File: src/rtl/keypad_pkg.sv
// Shared types for the front-panel keypad scanner and its event FIFO.
package keypad_pkg;

  typedef enum logic [2:0] {
    ST_IDLE,
    ST_SCAN,
    ST_DEBOUNCE,
    ST_HELD,
    ST_RELEASE
  } state_t;

  // Wide enough for the largest matrix (8x8 keys).
  localparam int KEY_CODE_MAX_W = 6;

  typedef struct packed {
    logic [KEY_CODE_MAX_W-1:0] code;
    logic                      is_repeat;
  } key_event_t;

  // All-rows-high pattern for a matrix with the given number of rows.
  function automatic logic [7:0] no_press(input int rows);
    logic [7:0] v;
    v = '0;
    for (int i = 0; i < 8; i++) begin
      if (i < rows) v[i] = 1'b1;
    end
    return v;
  endfunction

endpackage

File: src/rtl/keypad_event_fifo.sv
// First-word-fall-through event FIFO with a sticky overflow flag.
module keypad_event_fifo #(
  parameter int DEPTH = 4,
  parameter int W     = 8
) (
  input  logic         clk,
  input  logic         rst_n,
  input  logic         push,
  input  logic [W-1:0] push_data,
  input  logic         pop,
  output logic         valid,
  output logic [W-1:0] head,
  output logic         overflow
);

  localparam int AW = $clog2(DEPTH);
  localparam logic [AW:0] FULL_COUNT = (AW+1)'(DEPTH);

  logic [W-1:0]  mem [DEPTH];
  logic [AW-1:0] wr_ptr_reg;
  logic [AW-1:0] rd_ptr_reg;
  logic [AW:0]   count_reg;
  logic          overflow_reg;
  logic          full;
  logic          do_pop;
  logic          do_push;

  assign full     = (count_reg == FULL_COUNT);
  assign valid    = (count_reg != '0);
  assign do_pop   = valid && pop;
  // A full FIFO still takes a push when the head leaves in the same cycle.
  assign do_push  = push && (!full || do_pop);
  assign head     = valid ? mem[rd_ptr_reg] : '0;
  assign overflow = overflow_reg;

  always_ff @(posedge clk) begin
    if (do_push) mem[wr_ptr_reg] <= push_data;
  end

  always_ff @(posedge clk or posedge rst_n) begin
    if (rst_n) begin
      wr_ptr_reg   <= '0;
      rd_ptr_reg   <= '0;
      count_reg    <= '0;
      overflow_reg <= 1'b0;
    end else begin
      if (do_push) wr_ptr_reg <= wr_ptr_reg + 1'b1;
      if (do_pop)  rd_ptr_reg <= rd_ptr_reg + 1'b1;
      case ({do_push, do_pop})
        2'b10:   count_reg <= count_reg + 1'b1;
        2'b01:   count_reg <= count_reg - 1'b1;
        default: count_reg <= count_reg;
      endcase
      if (push && full && !do_pop) overflow_reg <= 1'b1;
    end
  end

endmodule

File: src/rtl/keypad_matrix_scanner.sv
// Matrix keypad scanner: column strobing, row debounce, press/auto-repeat
// events queued in a small FWFT FIFO for the panel consumers.
module keypad_matrix_scanner
  import keypad_pkg::*;
#(
  parameter int ROWS         = 4,
  parameter int COLS         = 4,
  parameter int DEBOUNCE     = 15,
  parameter int REPEAT_DELAY = 500,
  parameter int REPEAT_RATE  = 100,
  parameter int FIFO_DEPTH   = 4,
  localparam int KW          = $clog2(ROWS*COLS)
) (
  input  logic            clk,
  input  logic            rst_n,
  input  logic            tick,
  input  logic [ROWS-1:0] row,
  output logic [COLS-1:0] col,
  output logic            ev_valid,
  input  logic            ev_ready,
  output logic [KW-1:0]   ev_code,
  output logic            ev_repeat,
  output logic            key_held,
  output logic            overflow
);

  localparam int CW      = $clog2(COLS);
  localparam int RIW     = $clog2(ROWS);
  localparam int DW      = $clog2(DEBOUNCE + 1);
  localparam int RPT_MAX = (REPEAT_DELAY > REPEAT_RATE) ? REPEAT_DELAY : REPEAT_RATE;
  localparam int PW      = $clog2(RPT_MAX + 1);

  localparam logic [ROWS-1:0] NO_PRESS   = ROWS'(no_press(ROWS));
  localparam logic [DW-1:0]   DB_LAST    = DW'(DEBOUNCE - 1);
  localparam logic [PW-1:0]   DELAY_LAST = PW'((REPEAT_DELAY > 0) ? REPEAT_DELAY - 1 : 0);
  localparam logic [PW-1:0]   RATE_LAST  = PW'(REPEAT_RATE - 1);
  localparam logic [CW-1:0]   COL_LAST   = CW'(COLS - 1);
  localparam logic            RPT_EN     = (REPEAT_DELAY != 0);

  state_t          state_reg;
  logic [ROWS-1:0] row_s1_reg;
  logic [ROWS-1:0] row_s2_reg;
  logic [ROWS-1:0] row_pat_reg;
  logic [CW-1:0]   col_idx_reg;
  logic [RIW-1:0]  row_idx_reg;
  logic [DW-1:0]   db_cnt_reg;
  logic [PW-1:0]   rpt_cnt_reg;
  logic            rpt_first_reg;
  logic [COLS-1:0] col_reg;
  logic            key_held_reg;

  logic            pressed;
  logic            row_match;
  logic            latched_high;
  logic [PW-1:0]   rpt_last;
  logic [RIW-1:0]  low_row;
  logic [KW-1:0]   key_code;
  logic            push_press;
  logic            push_rpt;
  key_event_t      ev_in;
  key_event_t      ev_head;

  function automatic logic [COLS-1:0] col_drive(input logic [CW-1:0] c);
    return ~(COLS'(1) << c);
  endfunction

  assign pressed      = (row_s2_reg != NO_PRESS);
  assign row_match    = (row_s2_reg == row_pat_reg);
  assign latched_high = row_s2_reg[row_idx_reg];
  assign rpt_last     = rpt_first_reg ? DELAY_LAST : RATE_LAST;
  assign key_code     = KW'(int'(row_idx_reg) * COLS + int'(col_idx_reg));

  always_comb begin
    low_row = '0;
    for (int i = ROWS - 1; i >= 0; i--) begin
      if (!row_s2_reg[i]) low_row = RIW'(i);
    end
  end

  // Pushes are decided combinationally so they land on the same edge as the FSM step.
  assign push_press = tick && (state_reg == ST_DEBOUNCE) && row_match && (db_cnt_reg == DB_LAST);
  assign push_rpt   = RPT_EN && tick && (state_reg == ST_HELD) && !latched_high &&
                      (rpt_cnt_reg == rpt_last);

  always_comb begin
    ev_in           = '0;
    ev_in.code      = KEY_CODE_MAX_W'(key_code);
    ev_in.is_repeat = push_rpt;
  end

  always_ff @(posedge clk or posedge rst_n) begin
    if (rst_n) begin
      row_s1_reg    <= NO_PRESS;
      row_s2_reg    <= NO_PRESS;
      state_reg     <= ST_IDLE;
      row_pat_reg   <= NO_PRESS;
      col_idx_reg   <= '0;
      row_idx_reg   <= '0;
      db_cnt_reg    <= '0;
      rpt_cnt_reg   <= '0;
      rpt_first_reg <= 1'b1;
      col_reg       <= '0;
      key_held_reg  <= 1'b0;
    end else begin
      row_s1_reg <= row;
      row_s2_reg <= row_s1_reg;
      if (tick) begin
        unique case (state_reg)
          ST_IDLE: begin
            if (pressed) begin
              state_reg   <= ST_SCAN;
              col_idx_reg <= '0;
              col_reg     <= col_drive('0);
            end
          end
          ST_SCAN: begin
            if (pressed) begin
              row_idx_reg <= low_row;
              row_pat_reg <= row_s2_reg;
              db_cnt_reg  <= '0;
              state_reg   <= ST_DEBOUNCE;
            end else if (col_idx_reg == COL_LAST) begin
              state_reg <= ST_IDLE;
              col_reg   <= '0;
            end else begin
              col_idx_reg <= col_idx_reg + 1'b1;
              col_reg     <= col_drive(CW'(col_idx_reg + 1'b1));
            end
          end
          ST_DEBOUNCE: begin
            if (!row_match) begin
              state_reg <= ST_IDLE;
              col_reg   <= '0;
            end else if (db_cnt_reg == DB_LAST) begin
              state_reg     <= ST_HELD;
              key_held_reg  <= 1'b1;
              rpt_cnt_reg   <= '0;
              rpt_first_reg <= 1'b1;
            end else begin
              db_cnt_reg <= db_cnt_reg + 1'b1;
            end
          end
          ST_HELD: begin
            // Release is judged on the latched row only; other keys are ignored.
            if (latched_high) begin
              state_reg  <= ST_RELEASE;
              col_reg    <= '0;
              db_cnt_reg <= '0;
            end else if (RPT_EN) begin
              if (rpt_cnt_reg == rpt_last) begin
                rpt_cnt_reg   <= '0;
                rpt_first_reg <= 1'b0;
              end else begin
                rpt_cnt_reg <= rpt_cnt_reg + 1'b1;
              end
            end
          end
          ST_RELEASE: begin
            if (pressed) begin
              db_cnt_reg <= '0;
            end else if (db_cnt_reg == DB_LAST) begin
              state_reg    <= ST_IDLE;
              key_held_reg <= 1'b0;
            end else begin
              db_cnt_reg <= db_cnt_reg + 1'b1;
            end
          end
          default: begin
            state_reg <= ST_IDLE;
            col_reg   <= '0;
          end
        endcase
      end
    end
  end

  keypad_event_fifo #(
    .DEPTH (FIFO_DEPTH),
    .W     ($bits(key_event_t))
  ) u_fifo (
    .clk       (clk),
    .rst_n     (rst_n),
    .push      (push_press || push_rpt),
    .push_data (ev_in),
    .pop       (ev_ready),
    .valid     (ev_valid),
    .head      (ev_head),
    .overflow  (overflow)
  );

  assign col       = col_reg;
  assign key_held  = key_held_reg;
  assign ev_code   = KW'(ev_head.code);
  assign ev_repeat = ev_head.is_repeat;

endmodule

File: config.mk
export PLATFORM = ihp-sg13g2
export DESIGN_NAME = keypad_matrix_scanner
export DESIGN_NICKNAME = d
export VERILOG_FILES = /design/src/rtl/keypad_pkg.sv /design/src/rtl/keypad_event_fifo.sv /design/src/rtl/keypad_matrix_scanner.sv
export SDC_FILE = /design/constraint.sdc
export NUM_CORES = 1
export LEC_CHECK = 0
export ABC_AREA = 1
export ABC_CLOCK_PERIOD_IN_PS = 3400
export BUFFER_PORTS_ARGS = -buffer_cell sg13g2_buf_4
export CAP_MARGIN = 20
export CORE_ASPECT_RATIO = 1.5
export CORE_MARGIN = 17
export CORE_UTILIZATION = 45
export CTS_CLUSTER_SIZE = 8
export DETAILED_ROUTE_END_ITERATION = 6
export PLACE_DENSITY_LB_ADDON = 0.3
export SYNTH_ARGS = -nofsm -noshare
export SYNTH_HDL_FRONTEND = slang
export SYNTH_HIERARCHICAL = 1
export SYNTH_SLANG_ARGS = --single-unit
File: constraint.sdc
create_clock -name clk -period 3.4 [get_ports clk]
set_input_delay 0.68 -clock clk [delete_from_list [all_inputs] [get_ports clk]]
set_output_delay 0.68 -clock clk [all_outputs]
set_load 0.005 [all_outputs]
-- After elaboration in Yosys (flattened, before gate mapping)
Memory sizes are Yosys's and may differ from the RTL's.
Index checks and enable logic that the tools add are counted.
- input port bits: 8
- bits in writable memories: 20
- flip-flop bits (word level): 46
- memories kept: 1
- output and inout port bits: 12
- reduce and logical (&&, ||, !) cells: 30
- mux-type cells: 48
- bitwise operators: 2
- magnitude comparators: 1
- equal/unequal tests: 26
- shifts and indexed selects: 1
- $add $sub $neg: 8
- memory list (memory ; words ; bits a word ; read ports ; clocked after memory_dff ; wr ports ; line ; RTL):
    u_fifo.mem ; 4 ; 5 ; 1 ; 0 ; 1 ; keypad_event_fifo.sv:19 ; logic [W-1:0] mem [DEPTH];
- operators by type and width (cell ; count):
    2-to-1 mux 9 bit ; 5
    2-to-1 mux 4 bit ; 9
    2-to-1 mux 3 bit ; 8
    != test 2 bit, second input constant ; 10
    case mux 4 bit (5 select lines) ; 1
    case mux 9 bit (2 select lines) ; 1
    AND reduction 6 bit ; 3
    case mux 4 bit (4 select lines) ; 1
    case mux 3 bit (5 select lines) ; 1
    AND reduction 5 bit ; 3
    2-to-1 mux 2 bit ; 7
    logical AND 1 bit ; 10
    adder 9 x 1 -> 9 bit, second input constant ; 1
    equality test 9 bit ; 1
    2-to-1 mux 1 bit ; 9
    nonzero test 2 bit ; 4
    AND reduction 7 bit ; 1
    adder 2 x 1 -> 2 bit, second input constant ; 3
    equality test 3 x 2 -> 1 bit, second input constant ; 2
    equality test 3 bit, second input constant ; 2
    case mux 3 bit (2 select lines) ; 1
    2-to-1 mux 5 bit ; 1
    adder 4 x 1 -> 4 bit, second input constant ; 1
    adder 4 x 2 -> 4 bit ; 1
    other kinds (24) ; 30

-- Depth between registers and ports, before layout
Gate-level depths: netlist (run 1).
- depth after elaboration: 9
- gate-level depth with buffers: 14
- depth with buffers taken out: 13

-- Cells and area by module
Netlist (run 1), hierarchy kept.
- by module, submodules not included (module ; sequential area each (µm²) ; cells each ; area an instance (µm²) ; instances):
    keypad_matrix_scanner ; 1861.6 ; 255 ; 3697.7 ; 1
    keypad_event_fifo ; 1763.6 ; 210 ; 3246.0 ; 1

-- Worst setup path before layout (run 1)
Ideal clock, no wire load.
- kind: input-to-reg
- from: input port tick
- to: memory u_fifo/mem[0][0] in the netlist's numbering
- cell stages on the path: 10
- arrival time: 1.616 ns
- library setup time: 0.127 ns
- buffers on the path: 2
- setup slack: 1.657 ns
- cell sequence: inv_1 > a21oi_2 > nand2_1 > buf_4 > a21oi_1 > nand2_2 > inv_4 > nand3_1 > buf_4 > o21ai_1
- word-level cells in the longest chain between the ends: 7
- elaborated cells on any way between the ends: 10
- classes of those cells: mux: 2; reduce/logical: 8
- RTL lines (what ; line ; RTL):
    from (decl) ; keypad_matrix_scanner.sv:16 ; input logic tick,
    logical AND 1 bit, on equally long branches (3 in a row) ; keypad_matrix_scanner.sv:81, keypad_matrix_scanner.sv:82 ;
    logical OR 1 bit ; keypad_matrix_scanner.sv:183 ; .push (push_press || push_rpt),
    logical AND 1 bit ; keypad_event_fifo.sv:32 ; assign do_push = push && (!full || do_pop);
    2-to-1 mux 1 bit ; keypad_event_fifo.sv:37 ; if (do_push) mem[wr_ptr_reg] <= push_data;
    2-to-1 mux 1 bit (not written as such) ; keypad_event_fifo.sv:37 ;
    to (decl) ; keypad_event_fifo.sv:19 ;
Several ways; a longest one is shown, not always the timed one.

-- Worst setup path after layout (run 1)
- from: register u_fifo.rd_ptr_reg[0]
- to: output port ev_code[3]
- word-level cells in the longest chain between the ends: 2
- RTL lines (what ; line ; RTL):
    from (decl) ; keypad_event_fifo.sv:21 ; logic [AW-1:0] rd_ptr_reg;
    from (signal assigned) ; keypad_event_fifo.sv:48 ; if (do_pop) rd_ptr_reg <= rd_ptr_reg + 1'b1;
    memory (4 x 5 bit) ; n/a ;
    2-to-1 mux 5 bit ; keypad_event_fifo.sv:33 ; assign head = valid ? mem[rd_ptr_reg] : '0;
    to (decl) ; keypad_matrix_scanner.sv:21 ; output logic [KW-1:0] ev_code,
No other way between the ends.

==> results of run 1 <==
[power groups by stage]
stage / Sequential, mW / Clock, mW / Combinational, mW
3_3_place_gp: 1.40 / 0 / 0.612
4_1_cts: 1.40 / 1.01 / 0.629
5_1_grt: 1.42 / 1.05 / 0.705
6_report: 1.40 / 0.991 / 0.624
3_5_place_dp: 1.41 / 0 / 0.619
2_1_floorplan: 1.37 / 0 / 0.444
[layout make-up]
type                    instances  area share (%)
repair buffers                 33            5.02
clock inverters                14            1.01
tie cells                      20            1.93
clock buffers                  17            9.98
multi-input cells             293            34.9
inverters                      54            4.15
flip-flops and latches         66            43.0
[worst paths after layout]
kind,endpoint,slack [ps],cells after the start
max,ev_code[3],1320,7
min reg2reg,row_s2_reg[2]$_DFF_PP1_,190,0
min in group asynchronous,rpt_cnt_reg[8]$_DFFE_PP0P_,700,2
max in group asynchronous,row_pat_reg[1]$_DFFE_PP1P_,2010,5
min,row_s2_reg[2]$_DFF_PP1_,190,0
max reg2reg,u_fifo/mem[2][0]$_DFFE_PP_,1560,11
[layer usage]
layer	global-route usage [%]	vias to the layer above	wire length, um
Metal4	0	0	221
Metal1	-	1535	-
Metal5	0	-	0
Metal2	19.3	1192	6100
Metal3	8.36	55	3660
[layout by cell type (no fill, tap or decap)]
cell type / instances
sg13g2_nand2b_1: 15
sg13g2_nor2_2: 4
sg13g2_nand3b_1: 1
sg13g2_buf_1: 14
sg13g2_nor2_1: 18
sg13g2_and3_1: 1
sg13g2_nand2_1: 106
sg13g2_inv_2: 1
sg13g2_a22oi_1: 1
sg13g2_inv_4: 3
sg13g2_a21oi_1: 22
sg13g2_xnor2_1: 14
sg13g2_inv_1: 64
sg13g2_xor2_1: 6
sg13g2_tiehi: 20
sg13g2_o21ai_1: 49
sg13g2_nand4_1: 5
sg13g2_and2_1: 3
sg13g2_nor3_1: 8
sg13g2_buf_8: 1
sg13g2_a21oi_2: 1
sg13g2_nand2_2: 7
sg13g2_dfrbpq_1: 66
sg13g2_nor2b_2: 1
sg13g2_nor3_2: 4
sg13g2_nand3_1: 24
sg13g2_buf_4: 19
sg13g2_buf_16: 16
sg13g2_nor2b_1: 3
[worst max-delay path: cells and delay by family (launching register included)]
family                 cells  cell delay, ps
AOI/OAI and AO/OA          3             300
buffers and inverters      4             540
DFF                        1             280
[metrics by stage]
step / setup slack (ps) / area, sq um / utilization [%] / instances / hold WS [ps]
after floorplan: 1670 / 6420 / - / 443 / 184
after global placement: 1500 / 6690 / 49.8 / 466 / 185
after detailed placement: 1460 / 6690 / 49.8 / 466 / 184
after CTS: 1300 / 7510 / 55.9 / 497 / 193
after global routing: 1200 / 7510 / 55.9 / 497 / 194
final: 1320 / 7510 / 55.9 / 497 / 191
==> results by group, run 1 <==
Outcome
  • Outcome: complete, but fails checks
  • Violations in the final reports: max-fanout violations

Power and ir drop
  • Power density cells: 401 mW/mm^2
  • PnR Total Power: around 3 mW
  • Power Internal: 2.27 mW
  • Net Switching: about 0.74 mW
  • Share of total power in the clock network: between 30 and 40%
  • Share of power burned in combinational logic: between 20% and 30%
  • Sequential cell fraction of total power: a little under half
  • Worst vdd ir: 0.00295 V
  • Leakage power: between 400 and 500 nW
  • Switching portion of total power: roughly 25%

Setup path
  • Crit path launch type: register
  • List of cells traversed by the critical path: inv_1 > buf_1 > buf_1 > a21oi_1 > o21ai_1 > a21oi_1 > buf_4
  • Crit path capture type: output pin
  • Launching element of the worst setup path: u_fifo/rd_ptr_reg[0]$_DFFE_PP0P_
  • Critical path start-end classification: register to output pin
  • Highest fanout seen on the critical path: 8
  • CP peak stage delay: around 280 ps
  • Max stage delay cell, worst path: sg13g2_dfrbpq_1
  • Worst endpoint data arrival time: ~1400 ps
  • Start of the worst register-to-register path: state_reg[1]$_DFFE_PP0P_
  • Worst EP required: about 2700 ps

Clock tree
  • Register clock-pin slew on the reported worst setup and hold paths: roughly 30 ps
  • Number of setup buffers added after CTS: 0
  • Post-cts resize count: 0
  • Count of hold-fix buffers inserted at cts: 0
  • H-tree depth reported by CTS: 4
  • TritonCTS clock tree: built
  • CTS max path bufs: 2
  • CTS Sinks: 66
  • Clock network latency to the later pin of the worst-skew pair: about 300 ps
  • Root cell of the clock tree: sg13g2_buf_8
  • Total clock buffers created by CTS: 17

Die
  • Taps Inserted: 0
  • Die area: approximately 0.023 sq mm
  • Cell row count: 37
  • Starting density of the core: between 40% and 50%
  • Die height: roughly 180 um
  • Area of the placeable core: ~0.013 sq mm
  • Ports placed on the boundary: 20
  • Die boundary width: between 100 and 150 um

Global routing
  • Initial antenna violation count: 0
  • Total global routing overflow: 0
  • Vias in the first global route: 2697
  • First-pass GRT wire length: approximately 17000 um
  • GR Util All Layers: 6.51%
  • Pin count of the biggest net entering global routing: 17

Final layout
  • Fillcell total: between 700 and 800
  • Area Growth Syn to Fin: 19.5%
  • Combined area of the multi-input logic cells: about 0.0026 sq mm
  • Area taken by flip-flops and latches: roughly 0.0032 sq mm
  • Max FFs per register: 20
  • Layout cell share with drive strength beyond 1: 11.5%
  • Final net count: between 400 and 500
  • Diodes inserted: 0

STA
  • Fin crit share: roughly three fifths
  • Max-Slew Margin vs Limit: between 80 and 90%
  • Maximum clock frequency: 480 MHz
  • Total count of max-transition violations in the final report: 0
  • Slew at the pin with the worst max-slew slack: 322 ps
  • RSZ-0062 raised after global routing: false
  • TNS Setup: 0 ps
  • Post-route minimum period: 2080 ps
  • Skew final: around 9.3 ps
  • Final Hold Fails: 0
  • Count of final setup violators: 0
  • Pins over their fanout limit: 1

Logic synthesis
  • Mean instance size in the synthesized netlist: approximately 15 sq um
  • Total of warnings raised by yosys: 4
  • Cell area after synthesis: between 0.006 and 0.007 sq mm
  • Post-Syn Instances: between 400 and 500

Detailed routing
  • Drt drc: 0
  • Via count of the routed design: 2782
  • Violation count after the first detailed-route iteration: 157
  • Routed Antenna Nets: 0
  • Routed WL: 9980 um
  • Wire per inst: about 20 um
  • Pre-antenna DRT Iters: 4
  • Via/cell ratio: roughly 5.6

Job
  • Max-Cap Viols: 0

Placed design
  • Gp weighted congestion: 0.469
  • Final HPWL from detailed placement: 7700 um
  • Port-buffer cells: 19

Hold path
  • Startpoint of the lowest-slack hold path: row_s1_reg[2]$_DFF_PP1_
  • Classification of the worst-slack hold path: register to register
Note: power is estimated with default switching activity, not from simulation.
==> run 2, diff against run 1 <==
--- a/config.mk
+++ b/config.mk
@@ -5,8 +5,8 @@
 export SDC_FILE = /design/constraint.sdc
 export NUM_CORES = 1
 export LEC_CHECK = 0
-export ABC_AREA = 1
-export ABC_CLOCK_PERIOD_IN_PS = 3400
+export ABC_AREA = 0
+export ABC_CLOCK_PERIOD_IN_PS = 1700
 export BUFFER_PORTS_ARGS = -buffer_cell sg13g2_buf_4
 export CAP_MARGIN = 20
 export CORE_ASPECT_RATIO = 1.5
==> constraint.sdc (replaced) <==
create_clock -name clk -period 1.7 [get_ports clk]
set_input_delay 0.34 -clock clk [delete_from_list [all_inputs] [get_ports clk]]
set_output_delay 0.34 -clock clk [all_outputs]
set_load 0.005 [all_outputs]
==> run 2 against run 1 <==
Against the previous run: power up 92%; first-iteration DRC count fell by 8.3%; die area down 2.0%; combinational power increased by 65%; clock-buffer cell count is the same; highest routed layer unchanged; the flow still finishes with violations (max-fanout violations); clock power rose by 100%; largest power group unchanged; synthesized cell count shrank 25%.
==> results by group, run 2 <==
Detailed routing
  • Drt drc: 0 (unchanged)
  • Pre-antenna DRT Iters: 4 (unchanged)
  • Wire per inst: 23.6 um (was 20.1 um)
  • Violation count after the first detailed-route iteration: 144 (was 157)
  • Routed WL: 9380 um (was 9980 um)
  • Via count of the routed design: 2432 (was 2782)
  • Routed Antenna Nets: 0 (unchanged)
  • Via/cell ratio: 6.11 (was 5.60)

Final layout
  • Area Growth Syn to Fin: 20.3% (was 19.5%)
  • Max FFs per register: 20 (unchanged)
  • Final net count: 394 (was 493)
  • Layout cell share with drive strength beyond 1: 10.6% (was 11.5%)
  • Fillcell total: 691 (was 757)
  • Most frequent standard cell in the layout excluding fill and tap cells: sg13g2_dfrbpq_1 (was sg13g2_nand2_1)
  • Most used cells in the layout excluding fill and tap cells: 66 x sg13g2_dfrbpq_1, 36 x sg13g2_inv_1, 30 x sg13g2_mux2_1, 28 x sg13g2_buf_1, 26 x sg13g2_o21ai_1 (was 106 x sg13g2_nand2_1, 66 x sg13g2_dfrbpq_1, 64 x sg13g2_inv_1, 49 x sg13g2_o21ai_1, 24 x sg13g2_nand3_1)
  • Diodes inserted: 0 (unchanged)

Die
  • Cell row count: 37 (unchanged)
  • Starting density of the core: 46.3% (was 46.8%)
  • Ports placed on the boundary: 20 (unchanged)
  • Taps Inserted: 0 (unchanged)
  • Die boundary width: 129 um (was 130 um)
  • Die height: 177 um (was 179 um)
  • Die area: 0.0229 sq mm (was 0.0233 sq mm)
  • Area of the placeable core: 0.0132 sq mm (was 0.0134 sq mm)

STA
  • Fin crit share: 94.4%
  • Post-route minimum period: around 1600 ps
  • Max-Slew Margin vs Limit: 84.8% (was 87.2%)
  • Final Hold Fails: 0 (unchanged)
  • Maximum clock frequency: 623 MHz
  • TNS Setup: 0 ps (unchanged)
  • Post-route setup slack: 95.0 ps (was 1320 ps)
  • Count of final setup violators: 0 (unchanged)
  • Total count of max-transition violations in the final report: 0 (unchanged)
  • RSZ-0062 raised after global routing: false (unchanged)
  • Pins over their fanout limit: 1 (unchanged)
  • Slew at the pin with the worst max-slew slack: 381 ps (was 322 ps)
  • Skew final: 3.74 ps (was 9.27 ps)

Setup path
  • R2R cell count: 6 (was 11)
  • Crit path capture type: register (was output pin)
  • Endpoint of the worst-slack reg-to-reg timing path: u_fifo/mem[2][2]$_DFFE_PP_ (was u_fifo/mem[2][0]$_DFFE_PP_)
  • Worst endpoint data arrival time: 1780 ps (was 1400 ps)
  • Highest fanout seen on the critical path: 6 (was 8)
  • Setup slack on the worst flop-to-flop path: 100 ps (was 1560 ps)
  • Crit path launch type: register (unchanged)
  • Critical path start-end classification: register to register (was register to output pin)
  • CP peak stage delay: 300 ps (was 280 ps)
  • Worst EP required: 1870 ps (was 2720 ps)
  • Max stage delay cell, worst path: sg13g2_and4_1 (was sg13g2_dfrbpq_1)
  • Start of the worst register-to-register path: row_s2_reg[3]$_DFF_PP1_ (was state_reg[1]$_DFFE_PP0P_)
  • List of cells traversed by the critical path: mux4_1 > nand2b_1 > a221oi_1 > and2_1 > and4_1 > mux2_1 (was inv_1 > buf_1 > buf_1 > a21oi_1 > o21ai_1 > a21oi_1 > buf_4)

Outcome
  • Violations in the final reports: max-fanout violations (unchanged)
  • Outcome: complete, but fails checks (unchanged)

Placed design
  • Final HPWL from detailed placement: 7120 um (was 7700 um)
  • Port-buffer cells: 19 (unchanged)
  • Gp weighted congestion: 0.456 (was 0.469)
  • Worst slack after detailed placement: 67.9 ps (was 1460 ps)

Hold path
  • Startpoint of the lowest-slack hold path: row[2] (was row_s1_reg[2]$_DFF_PP1_)
  • Number of cells traversed by the worst hold path: 2 (was 0)
  • Classification of the worst-slack hold path: primary input to register (was register to register)
  • Min-Delay Endpoint: row_s1_reg[2]$_DFF_PP1_ (was row_s2_reg[2]$_DFF_PP1_)

Clock tree
  • TritonCTS clock tree: built (unchanged)
  • Root cell of the clock tree: sg13g2_buf_8 (unchanged)
  • Clock network latency to the later pin of the worst-skew pair: 290 ps (was 300 ps)
  • CTS max path bufs: 2 (unchanged)
  • CTS Sinks: 66 (unchanged)
  • Register clock-pin slew on the reported worst setup and hold paths: 30 ps (about the same)
  • H-tree depth reported by CTS: 4 (unchanged)
  • Total clock buffers created by CTS: 17 (unchanged)

Global routing
  • Total global routing overflow: 0 (unchanged)
  • First-pass GRT wire length: 15500 um (was 16600 um)
  • Pin count of the biggest net entering global routing: 17 (unchanged)
  • Vias in the first global route: 2446 (was 2697)
  • Initial antenna violation count: 0 (unchanged)
  • GR Util All Layers: 6.19% (was 6.51%)

Logic synthesis
  • Cell area after synthesis: 0.00612 sq mm (was 0.00628 sq mm)
  • Mean instance size in the synthesized netlist: 19.3 sq um (was 14.8 sq um)
  • Total of warnings raised by yosys: 4 (unchanged)
  • Post-Syn Instances: 317 (was 424)

Job
  • Max-Cap Viols: 0 (unchanged)

Power and ir drop
  • Power density cells: 786 mW/mm^2 (was 401 mW/mm^2)
  • Leakage power: 418 nW (was 411 nW)
  • Worst vdd ir: 0.0106 V (was 0.00295 V)
==> run 2: cell count changes in the layout (fill, tap and decap cells not counted), sizes merged, moves of 10 or more <==
cell | before | now
a21o | 0 | 11
and2 | 3 | 18
buf | 50 | 65
inv | 68 | 36
mux2 | 0 | 30
nand2 | 113 | 15
nand2b | 15 | 4
nand3 | 24 | 9
nor3 | 12 | 2
nor4 | 0 | 10
o21ai | 49 | 26
==> run 2: per-stage QoR <==
stage / hold slack [ps] / area (sq um) / power (mW) / utilization, % / instances
after floorplan: 184 / 6260 / 3.53 / - / 336
after global placement: 184 / 6530 / 3.78 / 49.4 / 366
after detailed placement: 184 / 6530 / 3.80 / 49.4 / 366
after CTS: 153 / 7360 / 5.82 / 55.6 / 397
after global routing: 154 / 7370 / 6.04 / 55.7 / 398
final: 166 / 7370 / 5.79 / 55.7 / 398
==> run 2: layout make-up <==
class	count	area, sq um	share of cell area, %
Multi-Input combinational cell	211	2550	34.7
Clock inverter	14	76.2	1.03
Sequential cell	66	3230	43.9
Inverter	22	120	1.63
Tie cell	20	145	1.97
Timing Repair Buffer	48	488	6.63
Clock buffer	17	749	10.2
==> run 2: timing repair <==
item / CTS / global route
endpoints found under the setup margin: 0 / 16
hold buffers: 0 / 0
resized for setup: 0 / 1
setup buffers: 0 / 1
==> run 2: how the worst max path moves through the flow <==
| stage | start | endpoint | depth (start not counted) |
|---|---|---|---|
| final | row_s2_reg[3]$_DFF_PP1_ | u_fifo/mem[2][2]$_DFFE_PP_ | 6 |
| after global routing | row_s2_reg[1]$_DFF_PP1_ | u_fifo/count_reg[1]$_DFFE_PP0P_ | 9 |
| after CTS | row_s2_reg[3]$_DFF_PP1_ | u_fifo/mem[3][4]$_DFFE_PP_ | 6 |
| after detailed placement | row_s2_reg[3]$_DFF_PP1_ | u_fifo/mem[2][4]$_DFFE_PP_ | 6 |
| after global placement | row_s2_reg[3]$_DFF_PP1_ | u_fifo/mem[3][4]$_DFFE_PP_ | 6 |
| after floorplan | row_s2_reg[1]$_DFF_PP1_ | u_fifo/mem[1][2]$_DFFE_PP_ | 10 |
==> run 2: worst max-delay path, delay by kind of cell (launching register included) <==
family,cells,cell delay [ps]
AO/OA/AOI/OAI,1,190
flip-flops,1,250
multiplexers,2,440
AND/OR/NAND/NOR,3,610
==> run 2: per-layer routing <==
metal	wire (um)	share of wire [%]	track usage, %
Metal5	0	0	0
Metal2	5750	61	17.7
Metal4	245	2.6	0
Metal3	3390	36	7.99
==> run 2: where the power goes <==
part           internal (mW)  switching, mW
clock network           1.43          0.571
registers               2.55          0.211
logic                  0.570          0.457
==> run 3, diff against run 2 <==
--- a/config.mk
+++ b/config.mk
@@ -5,7 +5,7 @@
 export SDC_FILE = /design/constraint.sdc
 export NUM_CORES = 1
 export LEC_CHECK = 0
-export ABC_AREA = 0
+export ABC_AREA = 1
 export ABC_CLOCK_PERIOD_IN_PS = 1700
 export BUFFER_PORTS_ARGS = -buffer_cell sg13g2_buf_4
 export CAP_MARGIN = 20
==> run 3 against run 2 <==
Against the previous run: the flow still finishes with violations (max-fanout violations); die area increased by 2.0%; critical path depth unchanged; flip-flop and latch count unchanged; sequential power increased by 1%; worst setup slack improved by 47 ps; power increased by 4.6%; clock power about the same; combinational power increased by 22%; final cell count increased by 27%; critical endpoint is now ev_code[3]; highest routed layer unchanged.
==> results by group, run 3 (synthesis gave the netlist of run 1 again) <==
Outcome
  • Outcome: complete, but fails checks (unchanged)
  • Violations in the final reports: max-fanout violations (unchanged)

STA
  • Count of final setup violators: 0 (unchanged)
  • Final Hold Fails: 0 (unchanged)
  • Fin crit share: 91.6% (was 94.4%)
  • Slew at the pin with the worst max-slew slack: 309 ps (was 381 ps)
  • Post-route setup slack: 142 ps (was 95.0 ps)
  • Max-Slew Margin vs Limit: 87.7% (was 84.8%)
  • Worst hold-check slack: 163 ps (was 166 ps)
  • Maximum clock frequency: 642 MHz (was 623 MHz)
  • Pins over their fanout limit: 1 (unchanged)
  • TNS Setup: 0 ps (unchanged)
  • Post-route minimum period: 1560 ps (was 1600 ps)
  • Skew final: 5.11 ps (was 3.74 ps)
  • Total count of max-transition violations in the final report: 0 (unchanged)

Hold path
  • Number of cells traversed by the worst hold path: 2 (unchanged)
  • Startpoint of the lowest-slack hold path: row[2] (unchanged)
  • Classification of the worst-slack hold path: primary input to register (unchanged)
  • Min-Delay Endpoint: row_s1_reg[2]$_DFF_PP1_ (unchanged)

Clock tree
  • H-tree depth reported by CTS: 4 (unchanged)
  • Register clock-pin slew on the reported worst setup and hold paths: 30 ps (about the same)
  • Root cell of the clock tree: sg13g2_buf_8 (unchanged)
  • Count of hold-fix buffers inserted at cts: 0 (unchanged)
  • Clock network latency to the later pin of the worst-skew pair: 290 ps (about the same)
  • CTS Sinks: 66 (unchanged)
  • CTS max path bufs: 2 (unchanged)
  • Total clock buffers created by CTS: 17 (unchanged)
  • TritonCTS clock tree: built (unchanged)

Final layout
  • Diodes inserted: 0 (unchanged)
  • Final net count: 502 (was 394)
  • Core utilization of the finished layout: 56.6% (was 55.7%)
  • Layout cell share with drive strength beyond 1: 12.8% (was 10.6%)
  • Non-filler instance count after layout: 506 (was 398)
  • Most frequent standard cell in the layout excluding fill and tap cells: sg13g2_nand2_1 (was sg13g2_dfrbpq_1)
  • Area Growth Syn to Fin: 21.0% (was 20.3%)
  • Max FFs per register: 20 (unchanged)
  • Most used cells in the layout excluding fill and tap cells: 106 x sg13g2_nand2_1, 66 x sg13g2_dfrbpq_1, 63 x sg13g2_inv_1, 49 x sg13g2_o21ai_1, 24 x sg13g2_nand3_1 (was 66 x sg13g2_dfrbpq_1, 36 x sg13g2_inv_1, 30 x sg13g2_mux2_1, 28 x sg13g2_buf_1, 26 x sg13g2_o21ai_1)

Setup path
  • Crit path launch type: register (unchanged)
  • Highest fanout seen on the critical path: 8 (was 6)
  • Max stage delay cell, worst path: sg13g2_dfrbpq_1 (was sg13g2_and4_1)
  • Crit path capture type: output pin (was register)
  • Critical path start-end classification: register to output pin (was register to register)
  • CP peak stage delay: 290 ps (was 300 ps)
  • Number of buffer and inverter stages on the critical path: 3 (was 0)
  • Worst endpoint data arrival time: 1220 ps (was 1780 ps)
  • Crit path max-delay family: buffers and inverters (was simple AND/OR/NAND/NOR gates)
  • Setup slack on the worst flop-to-flop path: 180 ps (was 100 ps)
  • Start of the worst register-to-register path: state_reg[1]$_DFFE_PP0P_ (was row_s2_reg[3]$_DFF_PP1_)
  • Worst EP required: 1360 ps (was 1870 ps)
  • List of cells traversed by the critical path: inv_2 > buf_2 > nand2b_1 > nand3_1 > a21oi_1 > buf_4 (was mux4_1 > nand2b_1 > a221oi_1 > and2_1 > and4_1 > mux2_1)
  • R2R cell count: 11 (was 6)
  • Endpoint of the worst-slack reg-to-reg timing path: u_fifo/mem[1][2]$_DFFE_PP_ (was u_fifo/mem[2][2]$_DFFE_PP_)

Detailed routing
  • Routed WL: 9890 um (was 9380 um)
  • Drt drc: 0 (unchanged)
  • Via count of the routed design: 2793 (was 2432)
  • Routed Antenna Nets: 0 (unchanged)
  • Via/cell ratio: 5.52 (was 6.11)
  • Violation count after the first detailed-route iteration: 193 (was 144)
  • Wire per inst: 19.5 um (was 23.6 um)
  • Pre-antenna DRT Iters: 4 (unchanged)

Placed design
  • Final HPWL from detailed placement: 7400 um (was 7120 um)
  • Gp weighted congestion: 0.468 (was 0.456)
  • Port-buffer cells: 19 (unchanged)
  • Number of placed cells counting well taps: 470 (was 366)
  • Worst slack after detailed placement: 113 ps (was 67.9 ps)

Die
  • Die height: 179 um (was 177 um)
  • Taps Inserted: 0 (unchanged)
  • Area of the placeable core: 0.0134 sq mm (was 0.0132 sq mm)
  • Die area: 0.0233 sq mm (was 0.0229 sq mm)
  • Starting density of the core: 46.8% (was 46.3%)
  • Die boundary width: 130 um (was 129 um)
  • Ports placed on the boundary: 20 (unchanged)
  • Cell row count: 37 (unchanged)

Power and ir drop
  • Leakage power: 410 nW (was 418 nW)
  • Power density cells: 797 mW/mm^2 (was 786 mW/mm^2)
  • Worst vdd ir: 0.00727 V (was 0.0106 V)

Global routing
  • Initial antenna violation count: 0 (unchanged)
  • Total global routing overflow: 0 (unchanged)
  • Vias in the first global route: 2793 (was 2446)
  • GR Util All Layers: 6.51% (was 6.19%)
  • Pin count of the biggest net entering global routing: 17 (unchanged)
  • First-pass GRT wire length: 16700 um (was 15500 um)

Job
  • Max-Cap Viols: 0 (unchanged)
run 3: cell types whose count changed in the layout (fill, tap and decap cells not counted), sizes merged, moves of 10 or more:
cell,change
nor3,+10
o21ai,+23
nand2,+98
mux2,-30
nor4,-10
inv,+32
nand2b,+11
nand3,+15
and2,-15
a21o,-11
run 3: layout make-up:
class | count | area (sq um)
clock inverter | 14 | 76.2
sequential | 66 | 3230
timing repair buffer | 42 | 459
multi-input combinational | 293 | 2620
fill | 741 | 5830
tie | 20 | 145
inverter | 54 | 314
clock buffer | 17 | 749
run 3: per-layer routing:
metal   share of wire (%)  wire (um)  global-route usage (%)  vias to the layer above
Metal4                3.8        372                  0.0623                        0
Metal2                 59       5800                    19.0                     1198
Metal5                  0          0                       0                        -
Metal1                  -          -                       -                     1540
Metal3                 38       3720                    8.57                       55
run 3: what timing repair did:
action	CTS	global route
setup buffers	0	5
gates resized for setup	0	6
setup endpoints to repair	0	21
run 3: worst max-delay path by stage:
| stage | start | to | slack [ps] | cells after the start |
|---|---|---|---|---|
| 2_1_floorplan | state_reg[1]$_DFFE_PP0P_ | u_fifo/mem[2][0]$_DFFE_PP_ | 160 | 12 |
| 3_3_place_gp | row_idx_reg[1]$_DFFE_PP0P_ | u_fifo/mem[3][1]$_DFFE_PP_ | 130 | 12 |
| 3_5_place_dp | row_idx_reg[1]$_DFFE_PP0P_ | u_fifo/mem[3][4]$_DFFE_PP_ | 110 | 12 |
| 4_1_cts | u_fifo/rd_ptr_reg[0]$_DFFE_PP0P_ | ev_code[3] | 60 | 6 |
| 5_1_grt | row_s2_reg[2]$_DFF_PP1_ | u_fifo/mem[1][2]$_DFFE_PP_ | -10 | 12 |
| 6_report | u_fifo/rd_ptr_reg[0]$_DFFE_PP0P_ | ev_code[3] | 140 | 6 |
run 3: where the power goes:
group | switching [mW] | internal [mW]
Clock | 0.571 | 1.43
Sequential | 0.213 | 2.58
Combinational | 0.707 | 0.551
Total | 1.49 | 4.56
run 3: through the flow:
| step | power, mW | cell area (sq um) |
|---|---|---|
| 2_1_floorplan | 3.63 | 6420 |
| 3_3_place_gp | 4.03 | 6720 |
| 3_5_place_dp | 4.06 | 6720 |
| 4_1_cts | 6.09 | 7550 |
| 5_1_grt | 6.37 | 7600 |
| 6_report | 6.05 | 7600 |
